Note: the PDK is modified. The flow below ran on IHP SG13G2 with a modified .lib file, in which the cells' delays, pin capacitances and power were randomly rescaled. The results are therefore not those of the original IHP SG13G2. The other PDK files (.lef, .gds, wire RC) are unchanged.

<file path="src/rtl/operand_pingpong_bank.sv">
// Double-buffered A/B operand store: the back bank fills from the element stream
// while the front bank streams one row of A and one column of B per cycle.
//
// state      | meaning
// ST_IDLE    | waiting for rd_start with a full front bank
// ST_STREAM  | presenting beats 0..DIM-1 of the front bank
module operand_pingpong_bank #(
    parameter  int DATA_WIDTH = 8,
    parameter  int DIM        = 4,
    localparam int CNT_W      = $clog2(DIM*DIM+1),
    localparam int IDX_W      = $clog2(DIM)
) (
    input  logic                      clk,
    input  logic                      rst,
    input  logic                      ld_valid,
    output logic                      ld_ready,
    input  logic                      ld_sel,
    input  logic [DATA_WIDTH-1:0]     ld_data,
    input  logic                      rd_start,
    output logic                      rd_ready,
    input  logic                      tr_a,
    output logic                      rd_valid,
    output logic [IDX_W-1:0]          rd_idx,
    output logic [DIM*DATA_WIDTH-1:0] row_a,
    output logic [DIM*DATA_WIDTH-1:0] col_b,
    output logic                      rd_done,
    output logic                      err_ovf
);

    localparam int ADDR_W = $clog2(DIM*DIM);
    localparam logic [CNT_W-1:0] FULL_CNT = CNT_W'(DIM*DIM);
    localparam logic [IDX_W-1:0] LAST_IDX = IDX_W'(DIM-1);

    localparam logic [0:0] ST_IDLE   = 1'b0;
    localparam logic [0:0] ST_STREAM = 1'b1;

    logic [DATA_WIDTH-1:0] mem_a_q [2][DIM*DIM];
    logic [DATA_WIDTH-1:0] mem_b_q [2][DIM*DIM];

    logic [0:0]              state_q, state_d;
    logic                    wr_bank_q, wr_bank_d;
    logic                    front_valid_q, front_valid_d;
    logic                    back_full_q, back_full_d;
    logic [CNT_W-1:0]        cnt_a_q, cnt_a_d;
    logic [CNT_W-1:0]        cnt_b_q, cnt_b_d;
    logic                    err_ovf_q, err_ovf_d;
    logic                    tr_q, tr_d;
    logic [IDX_W-1:0]        k_q, k_d;
    logic                    rd_valid_q, rd_valid_d;
    logic                    rd_done_q, rd_done_d;
    logic [IDX_W-1:0]        rd_idx_q, rd_idx_d;
    logic [DIM*DATA_WIDTH-1:0] row_a_q, row_a_d;
    logic [DIM*DATA_WIDTH-1:0] col_b_q, col_b_d;

    logic                    ld_acc, wr_a, wr_b, swap, rd_go, last_beat, front;
    logic [IDX_W-1:0]        beat_k;
    logic                    beat_tr;
    logic [DIM*DATA_WIDTH-1:0] beat_row, beat_col;

    assign ld_ready  = !back_full_q;
    assign rd_ready  = front_valid_q && (state_q == ST_IDLE);
    assign ld_acc    = ld_valid && !back_full_q;
    assign wr_a      = ld_acc && !ld_sel && (cnt_a_q != FULL_CNT);
    assign wr_b      = ld_acc &&  ld_sel && (cnt_b_q != FULL_CNT);
    assign swap      = back_full_q && !front_valid_q;
    assign rd_go     = rd_start && rd_ready;
    assign last_beat = (state_q == ST_STREAM) && (k_q == LAST_IDX);
    assign front     = ~wr_bank_q;

    // Beat 0 uses the live tr_a because it is launched on the same edge that latches it.
    assign beat_k  = (state_q == ST_IDLE) ? '0 : k_q + IDX_W'(1);
    assign beat_tr = (state_q == ST_IDLE) ? tr_a : tr_q;

    always_comb begin
        logic [ADDR_W-1:0] a_addr;
        logic [ADDR_W-1:0] b_addr;
        a_addr   = '0;
        b_addr   = '0;
        beat_row = '0;
        beat_col = '0;
        for (int j = 0; j < DIM; j++) begin
            a_addr = beat_tr ? ADDR_W'(j) * ADDR_W'(DIM) + ADDR_W'(beat_k)
                             : ADDR_W'(beat_k) * ADDR_W'(DIM) + ADDR_W'(j);
            b_addr = ADDR_W'(j) * ADDR_W'(DIM) + ADDR_W'(beat_k);
            beat_row[j*DATA_WIDTH +: DATA_WIDTH] = mem_a_q[front][a_addr];
            beat_col[j*DATA_WIDTH +: DATA_WIDTH] = mem_b_q[front][b_addr];
        end
    end

    always_comb begin
        cnt_a_d       = cnt_a_q;
        cnt_b_d       = cnt_b_q;
        back_full_d   = back_full_q;
        wr_bank_d     = wr_bank_q;
        front_valid_d = front_valid_q;
        err_ovf_d     = err_ovf_q;
        if (wr_a) cnt_a_d = cnt_a_q + CNT_W'(1);
        if (wr_b) cnt_b_d = cnt_b_q + CNT_W'(1);
        if (ld_acc && !wr_a && !wr_b) err_ovf_d = 1'b1;
        if (ld_acc && (cnt_a_d == FULL_CNT) && (cnt_b_d == FULL_CNT)) back_full_d = 1'b1;
        if (swap) begin
            wr_bank_d     = ~wr_bank_q;
            front_valid_d = 1'b1;
            back_full_d   = 1'b0;
            cnt_a_d       = '0;
            cnt_b_d       = '0;
        end
        if (last_beat) front_valid_d = 1'b0;
    end

    always_comb begin
        logic beat_en;
        beat_en    = 1'b0;
        state_d    = state_q;
        k_d        = k_q;
        tr_d       = tr_q;
        rd_valid_d = rd_valid_q;
        rd_done_d  = rd_done_q;
        rd_idx_d   = rd_idx_q;
        row_a_d    = row_a_q;
        col_b_d    = col_b_q;
        case (state_q)
            ST_IDLE: begin
                if (rd_go) begin
                    state_d = ST_STREAM;
                    tr_d    = tr_a;
                    beat_en = 1'b1;
                end
            end
            default: begin
                if (last_beat) begin
                    state_d    = ST_IDLE;
                    rd_valid_d = 1'b0;
                    rd_done_d  = 1'b0;
                end else begin
                    beat_en = 1'b1;
                end
            end
        endcase
        if (beat_en) begin
            k_d        = beat_k;
            rd_valid_d = 1'b1;
            rd_idx_d   = beat_k;
            rd_done_d  = (beat_k == LAST_IDX);
            row_a_d    = beat_row;
            col_b_d    = beat_col;
        end
    end

    // Operand storage is intentionally not reset; a bank is only read after a full load.
    always_ff @(posedge clk) begin
        if (wr_a) mem_a_q[wr_bank_q][cnt_a_q[ADDR_W-1:0]] <= ld_data;
        if (wr_b) mem_b_q[wr_bank_q][cnt_b_q[ADDR_W-1:0]] <= ld_data;
    end

    always_ff @(posedge clk) begin
        if (rst) begin
            state_q       <= ST_IDLE;
            wr_bank_q     <= 1'b0;
            front_valid_q <= 1'b0;
            back_full_q   <= 1'b0;
            cnt_a_q       <= '0;
            cnt_b_q       <= '0;
            err_ovf_q     <= 1'b0;
            tr_q          <= 1'b0;
            k_q           <= '0;
            rd_valid_q    <= 1'b0;
            rd_done_q     <= 1'b0;
            rd_idx_q      <= '0;
            row_a_q       <= '0;
            col_b_q       <= '0;
        end else begin
            state_q       <= state_d;
            wr_bank_q     <= wr_bank_d;
            front_valid_q <= front_valid_d;
            back_full_q   <= back_full_d;
            cnt_a_q       <= cnt_a_d;
            cnt_b_q       <= cnt_b_d;
            err_ovf_q     <= err_ovf_d;
            tr_q          <= tr_d;
            k_q           <= k_d;
            rd_valid_q    <= rd_valid_d;
            rd_done_q     <= rd_done_d;
            rd_idx_q      <= rd_idx_d;
            row_a_q       <= row_a_d;
            col_b_q       <= col_b_d;
        end
    end

    assign rd_valid = rd_valid_q;
    assign rd_done  = rd_done_q;
    assign rd_idx   = rd_idx_q;
    assign row_a    = row_a_q;
    assign col_b    = col_b_q;
    assign err_ovf  = err_ovf_q;

endmodule
</file>
<file path="config.mk">
export PLATFORM = ihp-sg13g2
export DESIGN_NAME = operand_pingpong_bank
export DESIGN_NICKNAME = d
export VERILOG_FILES = /design/src/rtl/operand_pingpong_bank.sv
export SDC_FILE = /design/constraint.sdc
export NUM_CORES = 1
export LEC_CHECK = 0
export BUFFER_PORTS_ARGS = -buffer_cell sg13g2_buf_4
export CORE_MARGIN = 35
export CORE_UTILIZATION = 28
export CTS_CLUSTER_SIZE = 7
export DETAILED_ROUTE_END_ITERATION = 10
export LIB_FILES = /design/modified/sg13g2_stdcell_typ_1p20V_25C.lib
export SLEW_MARGIN = 5
export SYNTH_ARGS = -nofsm -noshare
export SYNTH_HDL_FRONTEND = slang
export SYNTH_SLANG_ARGS = --single-unit
</file>
<file path="constraint.sdc">
create_clock -name clk -period 1.4 [get_ports clk]
set_clock_uncertainty 0.2 [all_clocks]
set_input_delay 0.07 -clock clk [delete_from_list [all_inputs] [get_ports clk]]
set_output_delay 0.07 -clock clk [all_outputs]
set_load 0.02 [all_outputs]
</file>
<file path="ihp-sg13g2_excerpts/config.mk">
# From ihp-sg13g2/config.mk (excerpt)
# A value set with ?= is a default, which the design's own settings replace.
export DONT_USE_CELLS += \
sg13g2_lgcp_1 \
sg13g2_sighold \
sg13g2_slgcp_1 \
sg13g2_dfrbp_2
export CORE_MARGIN ?= 17.5
export PLACE_DENSITY ?= 0.65
export MIN_ROUTING_LAYER    ?= Metal2
export MAX_ROUTING_LAYER    ?= Metal5
</file>
<file path="ihp-sg13g2_excerpts/tech.lef">
# From ihp-sg13g2/lef/sg13g2_tech.lef (excerpt)
LAYER Metal2
  TYPE ROUTING ;
  DIRECTION VERTICAL ;
  PITCH 0.48 ;
  WIDTH 0.20 ;
END Metal2
LAYER Metal3
  TYPE ROUTING ;
  DIRECTION HORIZONTAL ;
  PITCH 0.42 ;
  WIDTH 0.20 ;
END Metal3
LAYER Metal4
  TYPE ROUTING ;
  DIRECTION VERTICAL ;
  PITCH 0.48 ;
  WIDTH 0.20 ;
END Metal4
LAYER Metal5
  TYPE ROUTING ;
  DIRECTION HORIZONTAL ;
  PITCH 0.42 ;
  WIDTH 0.20 ;
END Metal5
# From ihp-sg13g2/lef/sg13g2_stdcell.lef (excerpt)
SITE CoreSite
  CLASS CORE ;
  SIZE 0.48 BY 3.78 ;
END CoreSite
</file>
<file path="ihp-sg13g2_excerpts/setRC.tcl">
# From ihp-sg13g2/setRC.tcl (excerpt)
# Resistance in kohm and capacitance in pF, per um of wire. Final timing uses extracted values instead.
set_layer_rc -layer Metal2 -resistance 2.53519E-03 -capacitance 1.69121E-04
set_layer_rc -layer Metal3 -resistance 1.54329E-03 -capacitance 1.82832E-04
set_layer_rc -layer Metal4 -resistance 6.31424E-04 -capacitance 1.66454E-04
set_layer_rc -layer Metal5 -resistance 6.84051E-04 -capacitance 8.57431E-05
set_wire_rc -signal -resistance 2.07259E-03 -capacitance 1.73072E-04
set_wire_rc -clock -resistance 2.48603E-03 -capacitance 1.44812E-04
</file>
<file path="ihp-sg13g2_excerpts/modified/cells.lib">
/* Modified .lib (not the original IHP SG13G2 values) */
/* Excerpt of the modified library that the flow read. Cells: for some kinds of gate, the type with
   the most instances after synthesis (run 1). Some cells of the worst setup path after synthesis
   (run 1) are included. Some of that path's arcs have their delay table, with only the index points
   near the path's slews and loads. Where several tables fit an arc's edges, the slowest sets its
   delay; tables that set no delay on this path are left out. Further tables are examples, with
   their first few index points only. Other cells, attributes and tables are omitted. */
/* /design/modified/sg13g2_stdcell_typ_1p20V_25C.lib (modified) */
library (sg13g2_stdcell_typ_1p20V_25C) {
  delay_model : table_lookup;
  capacitive_load_unit (1,pf);
  leakage_power_unit : "1pW";
  time_unit : "1ns";
  voltage_unit : "1V";
  nom_voltage : 1.2;
  power_lut_template (POWER_7x7ds1) {
    variable_1 : input_transition_time;
    variable_2 : total_output_net_capacitance;
  }
  lu_table_template (TIMING_DELAY_7x7ds1) {
    variable_1 : input_net_transition;
    variable_2 : total_output_net_capacitance;
  }
  power_lut_template (passive_POWER_7x1ds1) {
    variable_1 : input_transition_time;
  }
  cell (sg13g2_a21oi_1) {
    area : 9.072;
    cell_leakage_power : 107.608;
    pin (Y) {
      direction : "output";
      function : "!((A1*A2)+B1)";
    }
    pin (A1) {
      direction : "input";
      capacitance : 0.00268239;
    }
    pin (A2) {
      direction : "input";
      capacitance : 0.00271405;
    }
    pin (B1) {
      direction : "input";
      capacitance : 0.00256168;
    }
  }
  cell (sg13g2_a22oi_1) {
    area : 10.8486;
    pin (Y) {
      direction : "output";
      function : "!((A1*A2)+(B1*B2))";
      timing () {
        related_pin : "B2";
        timing_sense : negative_unate;
        timing_type : combinational;
        when : "(A1 * !A2)";
        cell_rise (TIMING_DELAY_7x7ds1) {
          index_1 ("0.0186, 0.0966");
          index_2 ("0.001, 0.0234");
          values ( \
            "0.0263935, 0.0978977", \
            "0.0414279, 0.116993" \
          );
        }
      }
    }
    pin (A1) {
      direction : "input";
      capacitance : 0.00276221;
    }
    pin (A2) {
      direction : "input";
      capacitance : 0.00275516;
    }
    pin (B1) {
      direction : "input";
      capacitance : 0.0027037;
    }
    pin (B2) {
      direction : "input";
      capacitance : 0.0026837;
    }
  }
  cell (sg13g2_and2_1) {
    area : 9.072;
    cell_leakage_power : 185.774;
    pin (X) {
      direction : "output";
      function : "(A*B)";
      timing () {
        related_pin : "A";
        timing_sense : positive_unate;
        timing_type : combinational;
        cell_rise (TIMING_DELAY_7x7ds1) {
          index_1 ("0.0186, 0.0966, 0.174");
          index_2 ("0.001, 0.0234, 0.039");
          values ( \
            "0.0563529, 0.11482, 0.151967", \
            "0.0837141, 0.143008, 0.180091", \
            "0.101669, 0.161666, 0.198941" \
          );
        }
      }
    }
    pin (A) {
      direction : "input";
      capacitance : 0.00292394;
    }
    pin (B) {
      direction : "input";
      capacitance : 0.00291654;
    }
  }
  cell (sg13g2_buf_1) {
    area : 7.2576;
    cell_leakage_power : 92.6663;
    pin (X) {
      direction : "output";
      function : "A";
    }
    pin (A) {
      direction : "input";
      capacitance : 0.00190125;
    }
  }
  cell (sg13g2_buf_2) {
    area : 9.072;
    pin (X) {
      direction : "output";
      function : "A";
      timing () {
        related_pin : "A";
        timing_sense : positive_unate;
        timing_type : combinational;
        cell_fall (TIMING_DELAY_7x7ds1) {
          index_1 ("0.0186, 0.0966");
          index_2 ("0.001, 0.0468");
          values ( \
            "0.0402915, 0.0808949", \
            "0.0642369, 0.105698" \
          );
        }
      }
    }
    pin (A) {
      direction : "input";
      capacitance : 0.00220018;
    }
  }
  cell (sg13g2_buf_4) {
    area : 14.5152;
    pin (X) {
      direction : "output";
      function : "A";
      timing () {
        related_pin : "A";
        timing_sense : positive_unate;
        timing_type : combinational;
        cell_rise (TIMING_DELAY_7x7ds1) {
          index_1 ("0.0186, 0.0966");
          index_2 ("0.001, 0.0936");
          values ( \
            "0.0467694, 0.0966715", \
            "0.0742909, 0.124974" \
          );
        }
      }
    }
    pin (A) {
      direction : "input";
      capacitance : 0.00310981;
    }
  }
  cell (sg13g2_dfrbpq_1) {
    area : 48.9888;
    cell_leakage_power : 648.355;
    pin (Q) {
      direction : "output";
      function : "IQ";
      timing () {
        related_pin : "CLK";
        timing_sense : non_unate;
        timing_type : rising_edge;
        cell_rise (TIMING_DELAY_7x7ds1) {
          index_1 ("0.0186, 0.0966");
          index_2 ("0.001, 0.0234");
          values ( \
            "0.101603, 0.144011", \
            "0.126024, 0.168806" \
          );
        }
      }
    }
    pin (CLK) {
      direction : "input";
      capacitance : 0.00351749;
      internal_power () {
        rise_power (passive_POWER_7x1ds1) {
          index_1 ("0.0186, 0.0966");
          values ( \
            "0.0119305, 0.0115133" \
          );
        }
      }
    }
    pin (D) {
      direction : "input";
      capacitance : 0.00180292;
    }
    pin (RESET_B) {
      direction : "input";
      capacitance : 0.00646006;
    }
    ff (IQ,IQN) {
      clear : "RESET_B'";
      clocked_on : "CLK";
      next_state : "D";
    }
  }
  cell (sg13g2_inv_1) {
    area : 5.4432;
    cell_leakage_power : 54.1828;
    pin (Y) {
      direction : "output";
      function : "!(A)";
      timing () {
        related_pin : "A";
        timing_sense : negative_unate;
        timing_type : combinational;
        cell_rise (TIMING_DELAY_7x7ds1) {
          index_1 ("0.0186, 0.0966");
          index_2 ("0.001, 0.0234, 0.039");
          values ( \
            "0.0158348, 0.0653706, 0.0986655", \
            "0.0306717, 0.0980818, 0.132703" \
          );
        }
      }
    }
    pin (A) {
      direction : "input";
      capacitance : 0.00249468;
    }
  }
  cell (sg13g2_mux2_1) {
    area : 18.144;
    cell_leakage_power : 322.704;
    pin (X) {
      direction : "output";
      function : "(!S*A0)+(S*A1)";
      internal_power () {
        related_pin : "S";
        rise_power (POWER_7x7ds1) {
          index_1 ("0.0186, 0.0966");
          index_2 ("0.001, 0.0234");
          values ( \
            "0.0132521, 0.0138078", \
            "0.0131187, 0.0136462" \
          );
        }
      }
    }
    pin (A0) {
      direction : "input";
      capacitance : 0.00283616;
    }
    pin (A1) {
      direction : "input";
      capacitance : 0.0029423;
    }
    pin (S) {
      direction : "input";
      capacitance : 0.00515132;
    }
  }
  cell (sg13g2_mux4_1) {
    area : 38.1024;
    pin (X) {
      direction : "output";
      function : "(A0*(!S0*!S1))+(A1*(S0*!S1))+(A2*(!S0*S1))+(A3*(S0*S1))";
      timing () {
        related_pin : "A3";
        timing_sense : positive_unate;
        timing_type : combinational;
        cell_fall (TIMING_DELAY_7x7ds1) {
          index_1 ("0.0186, 0.0966, 0.174");
          index_2 ("0.001, 0.0234");
          values ( \
            "0.176795, 0.260169", \
            "0.208295, 0.291523", \
            "0.23396, 0.317751" \
          );
        }
      }
    }
    pin (A0) {
      direction : "input";
      capacitance : 0.00283805;
    }
    pin (A1) {
      direction : "input";
      capacitance : 0.00281493;
    }
    pin (A2) {
      direction : "input";
      capacitance : 0.00283667;
    }
    pin (A3) {
      direction : "input";
      capacitance : 0.00289967;
    }
    pin (S0) {
      direction : "input";
      capacitance : 0.00841376;
    }
    pin (S1) {
      direction : "input";
      capacitance : 0.00511841;
    }
  }
  cell (sg13g2_nand2_1) {
    area : 7.2576;
    cell_leakage_power : 98.3072;
    pin (Y) {
      direction : "output";
      function : "!(A*B)";
    }
    pin (A) {
      direction : "input";
      capacitance : 0.00297251;
    }
    pin (B) {
      direction : "input";
      capacitance : 0.00306746;
    }
  }
  cell (sg13g2_nand3_1) {
    area : 9.072;
    pin (Y) {
      direction : "output";
      function : "!(A*B*C)";
      timing () {
        related_pin : "B";
        timing_sense : negative_unate;
        timing_type : combinational;
        cell_fall (TIMING_DELAY_7x7ds1) {
          index_1 ("0.0186, 0.0966");
          index_2 ("0.001, 0.0234");
          values ( \
            "0.0538479, 0.190529", \
            "0.0800939, 0.225296" \
          );
        }
      }
      timing () {
        related_pin : "C";
        timing_sense : negative_unate;
        timing_type : combinational;
        cell_fall (TIMING_DELAY_7x7ds1) {
          index_1 ("0.0186, 0.0966");
          index_2 ("0.001, 0.0234");
          values ( \
            "0.0577226, 0.194438", \
            "0.0837218, 0.226001" \
          );
        }
      }
    }
    pin (A) {
      direction : "input";
      capacitance : 0.00296616;
    }
    pin (B) {
      direction : "input";
      capacitance : 0.00309977;
    }
    pin (C) {
      direction : "input";
      capacitance : 0.00306855;
    }
  }
  cell (sg13g2_nor2_1) {
    area : 7.2576;
    cell_leakage_power : 79.6066;
    pin (Y) {
      direction : "output";
      function : "!(A+B)";
      timing () {
        related_pin : "A";
        timing_sense : negative_unate;
        timing_type : combinational;
        cell_rise (TIMING_DELAY_7x7ds1) {
          index_1 ("0.0186, 0.0966");
          index_2 ("0.001, 0.0234, 0.039");
          values ( \
            "0.0360752, 0.148709, 0.225919", \
            "0.0564251, 0.175474, 0.252944" \
          );
        }
      }
    }
    pin (A) {
      direction : "input";
      capacitance : 0.00279743;
    }
    pin (B) {
      direction : "input";
      capacitance : 0.00268554;
    }
  }
  cell (sg13g2_o21ai_1) {
    area : 9.072;
    cell_leakage_power : 151.968;
    pin (Y) {
      direction : "output";
      function : "!((A1+A2)*B1)";
      timing () {
        related_pin : "A1";
        timing_sense : negative_unate;
        timing_type : combinational;
        cell_rise (TIMING_DELAY_7x7ds1) {
          index_1 ("0.0186, 0.0966, 0.174");
          index_2 ("0.001, 0.0234, 0.039");
          values ( \
            "0.0374312, 0.125231, 0.185351", \
            "0.053395, 0.143378, 0.203656", \
            "0.063775, 0.158908, 0.219407" \
          );
        }
      }
      internal_power () {
        related_pin : "B1";
        rise_power (POWER_7x7ds1) {
          index_1 ("0.0186, 0.0966");
          index_2 ("0.001, 0.0234, 0.039");
          values ( \
            "0.00305527, 0.00398177, 0.00396802", \
            "0.00277858, 0.00355597, 0.00362627" \
          );
        }
      }
    }
    pin (A1) {
      direction : "input";
      capacitance : 0.00333783;
    }
    pin (A2) {
      direction : "input";
      capacitance : 0.00330719;
    }
    pin (B1) {
      direction : "input";
      capacitance : 0.00317753;
    }
  }
  cell (sg13g2_or2_1) {
    area : 9.072;
    cell_leakage_power : 130.98;
    pin (X) {
      direction : "output";
      function : "(A+B)";
      timing () {
        related_pin : "A";
        timing_sense : positive_unate;
        timing_type : combinational;
        cell_rise (TIMING_DELAY_7x7ds1) {
          index_1 ("0.0186, 0.0966, 0.174");
          index_2 ("0.001, 0.0234");
          values ( \
            "0.0417114, 0.0905323", \
            "0.0692125, 0.118421", \
            "0.0869478, 0.136799" \
          );
        }
      }
    }
    pin (A) {
      direction : "input";
      capacitance : 0.00207375;
    }
    pin (B) {
      direction : "input";
      capacitance : 0.00192958;
    }
  }
  cell (sg13g2_tiehi) {
    area : 7.2576;
    cell_leakage_power : 78.3892;
    pin (L_HI) {
      direction : "output";
      function : "1";
    }
  }
  cell (sg13g2_xnor2_1) {
    area : 14.5152;
    cell_leakage_power : 179.186;
    pin (Y) {
      direction : "output";
      function : "!(A^B)";
      timing () {
        related_pin : "A";
        timing_sense : non_unate;
        timing_type : combinational;
        cell_rise (TIMING_DELAY_7x7ds1) {
          index_1 ("0.0186, 0.0966");
          index_2 ("0.001, 0.0234");
          values ( \
            "0.0293739, 0.100664", \
            "0.0442464, 0.118035" \
          );
        }
      }
    }
    pin (A) {
      direction : "input";
      capacitance : 0.00680237;
    }
    pin (B) {
      direction : "input";
      capacitance : 0.00615686;
    }
  }
}
</file>
# results with the modified .lib
==> Use of the excerpt's cells after synthesis (run 1) <==
{ "synth_cell_usage": {"columns": ["cell", "count", "total_area_um2"], "rows": [
  ["dfrbpq_1", 596, 29197.3],
  ["mux2_1", 587, 10650.5],
  ["buf_1", 128, 929.0],
  ["o21ai_1", 124, 1124.9],
  ["nand2_1", 106, 769.3],
  ["mux4_1", 105, 4000.8],
  ["nor2_1", 91, 660.4],
  ["buf_2", 89, 807.4],
  ["a21oi_1", 86, 780.2],
  ["a22oi_1", 64, 694.3],
  ["buf_4", 46, 667.7],
  ["nand3_1", 36, 326.6],
  ["and2_1", 27, 244.9],
  ["inv_1", 13, 70.8],
  ["or2_1", 8, 72.6],
  ["xnor2_1", 6, 87.1],
  ["tiehi", 1, 7.3],
  ["types not in the excerpt (20)", 150, 1687.4],
  ["total", 2263, 52778.5]
]} }

==> Slew, load and delay along the worst setup path after synthesis (run 1) <==
Ideal clock, no wire load.
{ "synth_path_start": {"kind": "reg-to-reg", "launch_clk_at_ns": 0.0000} }
{ "synth_arcs": {"columns": ["cell", "pins", "edges", "input_slew_ns", "fanout", "output_load_pF", "cell_delay_ns"], "rows": [
  ["dfrbpq_1", "CLK -> Q", "rise -> rise", 0.0000, 2, 0.0232, 0.1378],
  ["buf_4", "A -> X", "rise -> rise", 0.0666, 8, 0.0280, 0.0784],
  ["nand3_1", "B -> Y", "rise -> fall", 0.0306, 1, 0.0022, 0.0651],
  ["buf_2", "A -> X", "fall -> fall", 0.0463, 6, 0.0190, 0.0649],
  ["nand2_2", "B -> Y", "fall -> rise", 0.0281, 2, 0.0084, 0.0390],
  ["buf_4", "A -> X", "rise -> rise", 0.0324, 10, 0.0499, 0.0781],
  ["mux2_1", "S -> X", "rise -> fall", 0.0435, 2, 0.0056, 0.1679],
  ["mux4_1", "A3 -> X", "fall -> fall", 0.0440, 1, 0.0026, 0.1931],
  ["a22oi_1", "B2 -> Y", "fall -> rise", 0.0386, 1, 0.0032, 0.0373],
  ["nand3_1", "C -> Y", "rise -> fall", 0.0374, 1, 0.0018, 0.0690]
]} }
{ "synth_capture": {"arrival_ns": 0.9306, "t_required_ns": 1.1178, "path_slack_ns": 0.1872} }

# results with the modified .lib
==> reports/results.ini, run 1 <==
[placed_design]
place_area_um2=58900
hpwlAfterDp_um=90200
portBuffers=84
place_congestion=0.510

[detailed_routing]
via_per_inst=6.07
wl_metal4_um=3620
highest_layer=Metal5
wl_um=117000
ant_nets=0
drc=0
dr.pass1.iters=4
vias=19500
drt-metal2-wl_um=57300
drt_iter0_markers=1037
wl_metal3_um=55400
wl_per_cell_um=36.2

[synth]
synth.top_cell.area_share_pct=55.3
synth_top_cells_by_area=dfrbpq_1, mux2_1, mux4_1
synth_area_um2=52800
syn_inst=2263
ys_seq_elements=596
syn_area_per_cell_um2=23.3
synth_common_cells=dfrbpq_1, mux2_1, buf_1
ys_types=37
synth.largest_area_cell=dfrbpq_1
yosys_warnings=1
ys.flop_type=dfrbpq_1
synth.most_common_cell=dfrbpq_1
synth-seq-area-share_pct=55.3

[global_route]
grt_pass1_wl_um=167000
gr-total-overflow=0
antenna_found_initial=2
grt_pass1_vias=20800
grt_max_degree=17
grt_usage_pct=5.79

[layout]
drive_above_1_share_pct=10.4
final_area_um2=64700
antenna_cells=0
area_growth_pct=22.6
nFillCells=11500
nets=3221

[floorplanning]
taps=0
dieArea_um2=254000
die_w_um=504
dieHeight_um=504
fp.coreArea_um2=187000
ios=85
rows=114
initial_utilization_pct=28.2

[sta]
max_slew_margin_pct=90.2
setup_viol_count_final=0
final-hold-violation-count=5
drv_fanout=1
finalMaxSlewViolations=0
layout_min_cycle_time_ns=1.37
fmax_ghz=0.732
holdWs_ns=-0.00392
period_share_pct=97.6
worst_slew_pin_slew_ns=0.245
setup_tns_ns=0
rsz0062_at_grt=false

[clock_tree]
cts_sinks=596
cts-root-buf=buf_16
clock_latency_ns=0.21
clkTransAtPathRegs_ns=0.02
cts_buffers=103
ctsHtreeMaxLevel=4
cts_tree=built
cts_buffer_depth=3
cts_setup_buffers=0

[worst_setup_path]
crit_fanout=8
crit_required_ns=1.33
cp-end-kind=flip-flop
cp.arrival_ns=1.29
start_kind=flip-flop
crit_type=flip-flop to flip-flop

[power_and_ir_drop]
finalPower_mw=45.3
powerDensity_nw_per_um2=701
ir_drop_v=0.0129
p_leak_nw=10700

[hold_path]
hold_class=flip-flop to flip-flop

[run_status]
violations=negative hold slack, max-fanout violations
status=finished, violations left

[flow_run]
cap_violations=0

-- power breakdown --
part           switching [mW]  total [mW]  internal (mW)
logic                   0.636        1.12          0.487
clock network            5.71        18.6           12.9
registers               0.150        25.6           25.5
total                    6.49        45.3           38.8
-- cell families (layout without fill, tap and decap cells) --
group / count (synthesis) / in the layout / synth area share [%]
AND/OR/NAND/NOR: 372 / 372 / 5.89
XOR/XNOR: 7 / 7 / 0.193
flip-flops: 596 / 596 / 55.3
buffers and inverters: 280 / 639 / 4.81
multiplexers: 692 / 692 / 27.8
other: 1 / 596 / 0.0138
AO/OA/AOI/OAI: 315 / 315 / 6.01
-- registers in the layout, indices dropped and copies added (netlist names), 2 cells and up --
signal   cells
mem_a_q    256
mem_b_q    256
col_b       32
row_a       32
cnt_a_q      5
cnt_b_q      5
rd_idx       2
-- per-stage QoR --
step | hold WS, ns | util [%] | setup WS, ns | cells
final | -0.00392 | 34.6 | 0.0332 | 3217
after floorplan | -0.00234 | - | 0.187 | 2858
after global routing | 0.00688 | 34.6 | 0.00170 | 3217
after detailed placement | -0.0212 | 31.5 | 0.0510 | 3061
after CTS | 0.000204 | 34.6 | 0.0391 | 3217
after global placement | -0.0291 | 31.5 | 0.00970 | 3061
-- cells in the final DEF, fill, tap and decap left out, types with 4 or more instances in the layout --
cell type	synthesis	layout
nand2_2	10	10
buf_1	128	272
dfrbpq_1	596	596
nand3_1	36	36
inv_1	13	13
a22oi_1	64	64
and2_1	27	27
nor2_2	4	6
or2_1	8	8
nand2_1	106	106
buf_16	0	113
dlygate4sd3_1	0	41
xnor2_1	6	6
a21o_1	13	13
nand3b_1	4	4
mux4_1	105	105
a21oi_1	86	86
mux2_1	587	587
nor4_1	4	4
nor2_1	91	89
nand4_1	4	4
o21ai_1	124	124
buf_4	46	85
nor2b_1	13	13
nor3_1	23	22
buf_2	89	112
a221oi_1	28	28
tiehi	1	596
nand2b_1	34	33
-- critical path, stage by stage, from the launching register on --
cell	delay (ns)
dfrbpq_1	0.15
buf_2	0.10
buf_1	0.15
mux2_1	0.29
a22oi_1	0.07
o21ai_1	0.03
nor3_1	0.17
buf_1	0.08
o21ai_1	0.04
-- worst paths after layout --
kind / end / slack, ns / startpoint / cells past startpoint
min: col_b[26]$_SDFFE_PP0P_ / -0.004 / col_b[26]$_SDFFE_PP0P_ / 2
max reg2reg: row_a[14]$_SDFFE_PP0P_ / 0.03 / wr_bank_q$_SDFFE_PP0P_ / 8
max: row_a[14]$_SDFFE_PP0P_ / 0.03 / wr_bank_q$_SDFFE_PP0P_ / 8
min reg2reg: col_b[26]$_SDFFE_PP0P_ / -0.004 / col_b[26]$_SDFFE_PP0P_ / 2
-- what timing repair did --
| item | 4_1_cts | 5_1_grt |
|---|---|---|
| endpoints found under the hold margin | 185 | 0 |
| resized for setup | 0 | 7 |
| hold buffers | 41 | 0 |
| setup endpoints to repair | 0 | 16 |
-- metal layers --
metal   up-vias  GRT usage [%]
Metal2     9068           13.2
Metal5        -              0
Metal4       18          0.132
Metal3      424           10.1
Metal1    10000              -
-- layout make-up --
cell class / count / area [µm²] / area share (%)
clock buffer: 114 / 5140 / 7.94
clock inverter: 1 / 18.1 / 0.0280
inverter: 15 / 88.9 / 0.137
multi-input combinational: 1386 / 21100 / 32.5
sequential: 596 / 29200 / 45.1
tie: 596 / 4330 / 6.68
timing repair buffer: 509 / 4880 / 7.54
Note: power is estimated with default switching activity, not from simulation.
==> run 2: changes to the inputs <==
--- a/config.mk
+++ b/config.mk
@@ -7,7 +7,7 @@
 export LEC_CHECK = 0
 export BUFFER_PORTS_ARGS = -buffer_cell sg13g2_buf_4
 export CORE_MARGIN = 35
-export CORE_UTILIZATION = 28
+export CORE_UTILIZATION = 43
 export CTS_CLUSTER_SIZE = 7
 export DETAILED_ROUTE_END_ITERATION = 10
 export LIB_FILES = /design/modified/sg13g2_stdcell_typ_1p20V_25C.lib
@@ -15,3 +15,4 @@
 export SYNTH_ARGS = -nofsm -noshare
 export SYNTH_HDL_FRONTEND = slang
 export SYNTH_SLANG_ARGS = --single-unit
+export TNS_END_PERCENT = 1
# results with the modified .lib
==> run 2 against run 1 <==
Effect of this change:
- the flow still finishes with violations (negative hold slack, max-fanout violations)
- global-route usage grew 2.8 points
- sequential share of layout area grew 0.37 points
- register-to-register slack is essentially flat
- setup slack gained 0.0036 ns
- combinational power is essentially flat
- wire length grew 2.2%
- first-iteration DRC count shrank 5.0%
- critical path type unchanged
==> reports/results.ini, run 2 (same netlist as run 1, synthesis figures left out) <==
[power_and_ir_drop]
ir_drop_v=0.0143  ; +11%
p_clk_share_pct=40.9  ; about the same
p_leak_nw=5140  ; -52%
p_comb_share_pct=2.5  ; about the same
p_sw_mw=6.53  ; +0.54%
powerDensity_nw_per_um2=707  ; +0.86%
switching_share_pct=14.4  ; +0.071 points
internal_power_mw=38.8  ; about the same
seq_power_share_pct=56.6  ; about the same

[layout]
drive_above_1_share_pct=10.5  ; +0.16 points
nets=3171  ; -1.6%
final_area_um2=64200  ; -0.81%
area_growth_pct=21.6
final_cell_mix=dfrbpq_1, tiehi, mux2_1, buf_1, o21ai_1
fin_util_pct=53.3  ; +19 points
antenna_cells=0  ; unchanged

[global_route]
grt_max_degree=17  ; unchanged
gr-total-overflow=0  ; unchanged
antenna_found_initial=0  ; -2
grt_pass1_wl_um=173000  ; +3.4%
grt_usage_pct=8.58  ; +2.8 points
grt_pass1_vias=21100  ; +1.7%

[hold_path]
hold_class=flip-flop to flip-flop

[clock_tree]
cts-root-buf=buf_16
clock_latency_ns=0.21  ; about the same
clkTransAtPathRegs_ns=0.02  ; about the same
cts_buffer_depth=3  ; unchanged
ctsHtreeMaxLevel=4  ; unchanged
cts_tree=built
cts_buffers=103  ; unchanged
cts_sinks=596  ; unchanged

[floorplanning]
ios=85  ; unchanged
initial_utilization_pct=43.9  ; +16 points
taps=0  ; unchanged
rows=91  ; -20%
fp.coreArea_um2=120000  ; -36%
die_w_um=420  ; -17%
dieArea_um2=177000  ; -30%
dieHeight_um=420  ; -17%

[flow_run]
cap_violations=0  ; unchanged

[detailed_routing]
dr.pass1.iters=5  ; +1
ant_nets=0  ; unchanged
drc=0  ; unchanged
drt_iter0_markers=985  ; -5.0%
wl_per_cell_um=37.6  ; +3.9%
vias=19700  ; +0.95%
wl_um=119000  ; +2.2%
via_per_inst=6.23  ; +2.5%

[worst_setup_path]
path_cells=buf_2, buf_1, buf_2, nand2b_1, nand3_1, a22oi_1, o21ai_1, nor3_1, nor2_1
path_delay_family=simple AND/OR/NAND/NOR gates
path_buf_inv=3  ; unchanged
cp_slowest_stage_delay_ns=0.16  ; -0.13 ns
crit_fanout=7  ; -1
crit_slowest_cell=dfrbpq_1
cp.arrival_ns=1.29  ; about the same
cp-end-kind=flip-flop
crit_type=flip-flop to flip-flop
crit_required_ns=1.33  ; about the same
cp_common_cell=buf_2
start_kind=flip-flop

[sta]
setup_tns_ns=0  ; unchanged
period_share_pct=97.4  ; -0.26 points
drv_fanout=1  ; unchanged
max_slew_margin_pct=87.5  ; -2.8 points
layout_min_cycle_time_ns=1.36  ; -0.00358 ns
fmax_ghz=0.734  ; +0.26%
final-hold-violation-count=8  ; +3
worst_slew_pin_slew_ns=0.314  ; +0.0695 ns
finalMaxSlewViolations=0  ; unchanged
setup_viol_count_final=0  ; unchanged
holdWs_ns=-0.00409  ; -0.000178 ns

[placed_design]
place_congestion=0.526  ; +3.2%
portBuffers=84  ; unchanged
place_area_um2=58600  ; -0.44%
hpwlAfterDp_um=90800  ; +0.62%

[run_status]
violations=negative hold slack, max-fanout violations
status=finished, violations left

-- run 2: power by group through the flow --
stage	logic, mW	registers (mW)	clock network [mW]
after floorplan	0.827	25.7	0
after global placement	1.04	25.8	0
after detailed placement	1.06	25.8	0
after CTS	1.09	25.7	18.6
after global routing	1.23	25.7	19.3
final	1.12	25.7	18.6
-- run 2: worst paths after layout --
| kind | slack (ns) | to | from | cells past startpoint |
|---|---|---|---|---|
| max | 0.04 | row_a[28]$_SDFFE_PP0P_ | wr_bank_q$_SDFFE_PP0P_ | 9 |
| min | -0.004 | col_b[24]$_SDFFE_PP0P_ | col_b[24]$_SDFFE_PP0P_ | 2 |
| max reg2reg | 0.04 | row_a[28]$_SDFFE_PP0P_ | wr_bank_q$_SDFFE_PP0P_ | 9 |
| min reg2reg | -0.004 | col_b[24]$_SDFFE_PP0P_ | col_b[24]$_SDFFE_PP0P_ | 2 |
-- run 2: through the flow --
step	hold slack, ns	setup WS, ns	power [mW]	instances
after floorplan	-0.00234	0.187	26.5	2858
after global placement	-0.0188	-0.0480	26.8	3029
after detailed placement	-0.0125	-0.0485	26.9	3029
after CTS	0.000617	0.0288	45.4	3167
after global routing	0.00645	-0.0157	46.2	3167
final	-0.00409	0.0367	45.4	3167
-- run 2: what timing repair did --
item,CTS,global route
pin swaps,0,2
hold endpoints to repair,222,0
endpoints found under the setup margin,1,44
setup buffers,2,0
cloned,0,0
hold buffers,21,0
resized for setup,0,22
-- run 2: area by class of cell --
type	count	area, µm²
Fill cell	6309	56200
Sequential cell	596	29200
Multi-Input combinational cell	1386	21100
Clock buffer	114	5140
Timing Repair Buffer	459	4330
Tie cell	596	4330
Inverter	15	88.9
Clock inverter	1	18.1
-- run 2: worst min-delay path: stages, from the launching register on --
cell and delay [ns]:
dfrbpq_1 0.11, nand2_1 0.03, o21ai_1 0.03
-- run 2: routing by layer --
metal	vias to the layer above	track usage, %	wire length (µm)
Metal4	26	0.226	3770
Metal3	461	15.0	56500
Metal5	-	0.0801	482
Metal2	9298	19.4	58400
Metal1	9942	-	-
==> run 3: changes to the inputs <==
--- a/config.mk
+++ b/config.mk
@@ -8,6 +8,7 @@
 export BUFFER_PORTS_ARGS = -buffer_cell sg13g2_buf_4
 export CORE_MARGIN = 35
 export CORE_UTILIZATION = 43
+export CTS_BUF_LIST = sg13g2_buf_8 sg13g2_buf_16
 export CTS_CLUSTER_SIZE = 7
 export DETAILED_ROUTE_END_ITERATION = 10
 export LIB_FILES = /design/modified/sg13g2_stdcell_typ_1p20V_25C.lib
# results with the modified .lib
==> run 3 against run 2 <==
Effect of this change:
- the run still ends with negative hold slack, max-fanout violations unresolved
- critical path depth unchanged
- via count barely moved
- first-iteration DRC count increased by 9.1%
- combinational power about the same
- register-to-register slack about the same
- non-clock buffer count is the same
- die area is the same
- highest routed layer unchanged
==> reports/results.ini, run 3 (same netlist as run 1, synthesis figures left out) <==
[run_status]
status=finished, violations left
violations=negative hold slack, max-fanout violations

[layout]
drive_above_1_share_pct=10.5  ; -0.032 points
nFillCells=6312  ; +0.048%
antenna_cells=0  ; unchanged
area_growth_pct=21.6  ; about the same
nets=3171  ; unchanged
final_cell_mix=dfrbpq_1, tiehi, mux2_1, buf_1, o21ai_1

[worst_setup_path]
reg2reg_depth=9  ; unchanged
cp.arrival_ns=1.29  ; about the same
endpoint=row_a[28]$_SDFFE_PP0P_
r2r-start=wr_bank_q$_SDFFE_PP0P_
crit_required_ns=1.33  ; about the same
r2r_end=row_a[28]$_SDFFE_PP0P_
crit_type=flip-flop to flip-flop
crit_start=wr_bank_q$_SDFFE_PP0P_
cp-end-kind=flip-flop
crit_fanout=7  ; unchanged
start_kind=flip-flop
reg2reg_setup_slack_ns=0.04  ; about the same

[power_and_ir_drop]
finalPower_mw=45.3  ; about the same
powerDensity_nw_per_um2=707  ; about the same
p_leak_nw=5140  ; about the same
ir_drop_v=0.0143  ; +0.18%

[sta]
setup_viol_count_final=0  ; unchanged
worst_slew_pin_slew_ns=0.315  ; +0.000461 ns
layout_min_cycle_time_ns=1.36  ; -0.000239 ns
holdWs_ns=-0.00409  ; +0.000000330 ns
max_slew_margin_pct=87.5  ; about the same
final-hold-violation-count=7  ; -1
fmax_ghz=0.734  ; about the same
period_share_pct=97.4  ; about the same
drv_fanout=1  ; unchanged
finalMaxSlewViolations=0  ; unchanged

[clock_tree]
cts_tree=built
cts_sinks=596  ; unchanged
cts-root-buf=buf_16
cts_buffers=103  ; unchanged
clkTransAtPathRegs_ns=0.02  ; about the same
ctsHtreeMaxLevel=4  ; unchanged
cts_buffer_depth=3  ; unchanged
clock_latency_ns=0.21  ; about the same

[floorplanning]
die_w_um=420  ; unchanged
taps=0  ; unchanged
initial_utilization_pct=43.9  ; unchanged
fp.coreArea_um2=120000  ; unchanged
rows=91  ; unchanged
dieArea_um2=177000  ; unchanged
ios=85  ; unchanged
dieHeight_um=420  ; unchanged

[detailed_routing]
ant_nets=0  ; unchanged
vias=19700  ; +0.015%
via_per_inst=6.23  ; about the same
wl_um=119000  ; about the same
wl_per_cell_um=37.6  ; about the same
drt-metal2-wl_um=58700  ; +0.63%
drc=0  ; unchanged
wl_metal4_um=3580  ; -5.1%
dr.pass1.iters=5  ; unchanged
drt_iter0_markers=1075  ; +9.1%
wl_metal3_um=56500  ; about the same

[placed_design]
portBuffers=84  ; unchanged
hpwlAfterDp_um=90800  ; unchanged
place_congestion=0.526  ; unchanged

[global_route]
gr-total-overflow=0  ; unchanged
grt_usage_pct=8.58  ; unchanged
antenna_found_initial=0  ; unchanged
grt_max_degree=17  ; unchanged
grt_pass1_wl_um=173000  ; about the same
grt_pass1_vias=21100  ; -0.014%

[hold_path]
min_path_cells=2  ; unchanged
hold_class=flip-flop to flip-flop

[flow_run]
cap_violations=0  ; unchanged

run 3: cell types whose count changed in the layout (fill, tap and decap cells not counted):
cell,before,now
buf_4,85,84
inv_1,13,14
run 3: worst min path at each step:
stage	startpoint	slack (ns)	end
final	col_b[24]$_SDFFE_PP0P_	-0.004	col_b[24]$_SDFFE_PP0P_
after CTS	col_b[12]$_SDFFE_PP0P_	0.0006	col_b[12]$_SDFFE_PP0P_
after global routing	row_a[19]$_SDFFE_PP0P_	0.006	row_a[19]$_SDFFE_PP0P_
after floorplan	rd_idx[1]$_SDFFE_PP0P_	-0.002	rd_idx[1]
after global placement	row_a[0]$_SDFFE_PP0P_	-0.02	row_a[0]$_SDFFE_PP0P_
after detailed placement	row_a[0]$_SDFFE_PP0P_	-0.01	row_a[0]$_SDFFE_PP0P_
run 3: critical path, cell delays in order (launching register included):
cell,delay (ns)
dfrbpq_1,0.16
buf_2,0.12
buf_1,0.13
buf_2,0.12
nand2b_1,0.09
nand3_1,0.14
a22oi_1,0.07
o21ai_1,0.04
nor3_1,0.16
nor2_1,0.07
run 3: per-stage QoR:
step	worst slack, ns	instances	utilization [%]	TNS [ns]	cell area (µm²)
global placement	-0.0480	3029	48.7	-0.0480	58600
floorplan	0.187	2858	-	0	57100
finish	0.0370	3167	53.3	0	64200
global route	-0.0157	3167	53.3	-0.0157	64200
detailed placement	-0.0485	3029	48.7	-0.0485	58600
CTS	0.0288	3167	53.3	0	64100
run 3: metal layers:
metal | up-vias | track usage, % | part of all wire, %
Metal5 | - | 0.0801 | 0.33
Metal3 | 425 | 15.0 | 47
Metal4 | 22 | 0.226 | 3.0
Metal2 | 9344 | 19.4 | 49
Metal1 | 9939 | - | -
run 3: cell type report:
cell class,count,area [µm²],area share (%)
tie,596,4330,6.74
clock inverter,2,23.6,0.0368
sequential,596,29200,45.5
timing repair buffer,459,4330,6.74
multi-input combinational,1386,21100,32.9
clock buffer,113,5130,7.99
inverter,15,88.9,0.139
run 3: power breakdown:
part | total (mW) | switching (mW) | internal, mW
Combinational | 1.13 | 0.645 | 0.481
Clock | 18.6 | 5.72 | 12.8
Sequential | 25.7 | 0.172 | 25.5
run 3: timing repair:
action | in CTS | in global routing
endpoints found under the setup margin | 1 | 44
gates cloned | 0 | 0
gates resized for setup | 0 | 22
pin swaps | 0 | 2
setup buffers | 2 | 0
hold endpoints to repair | 222 | 0
hold buffers | 21 | 0
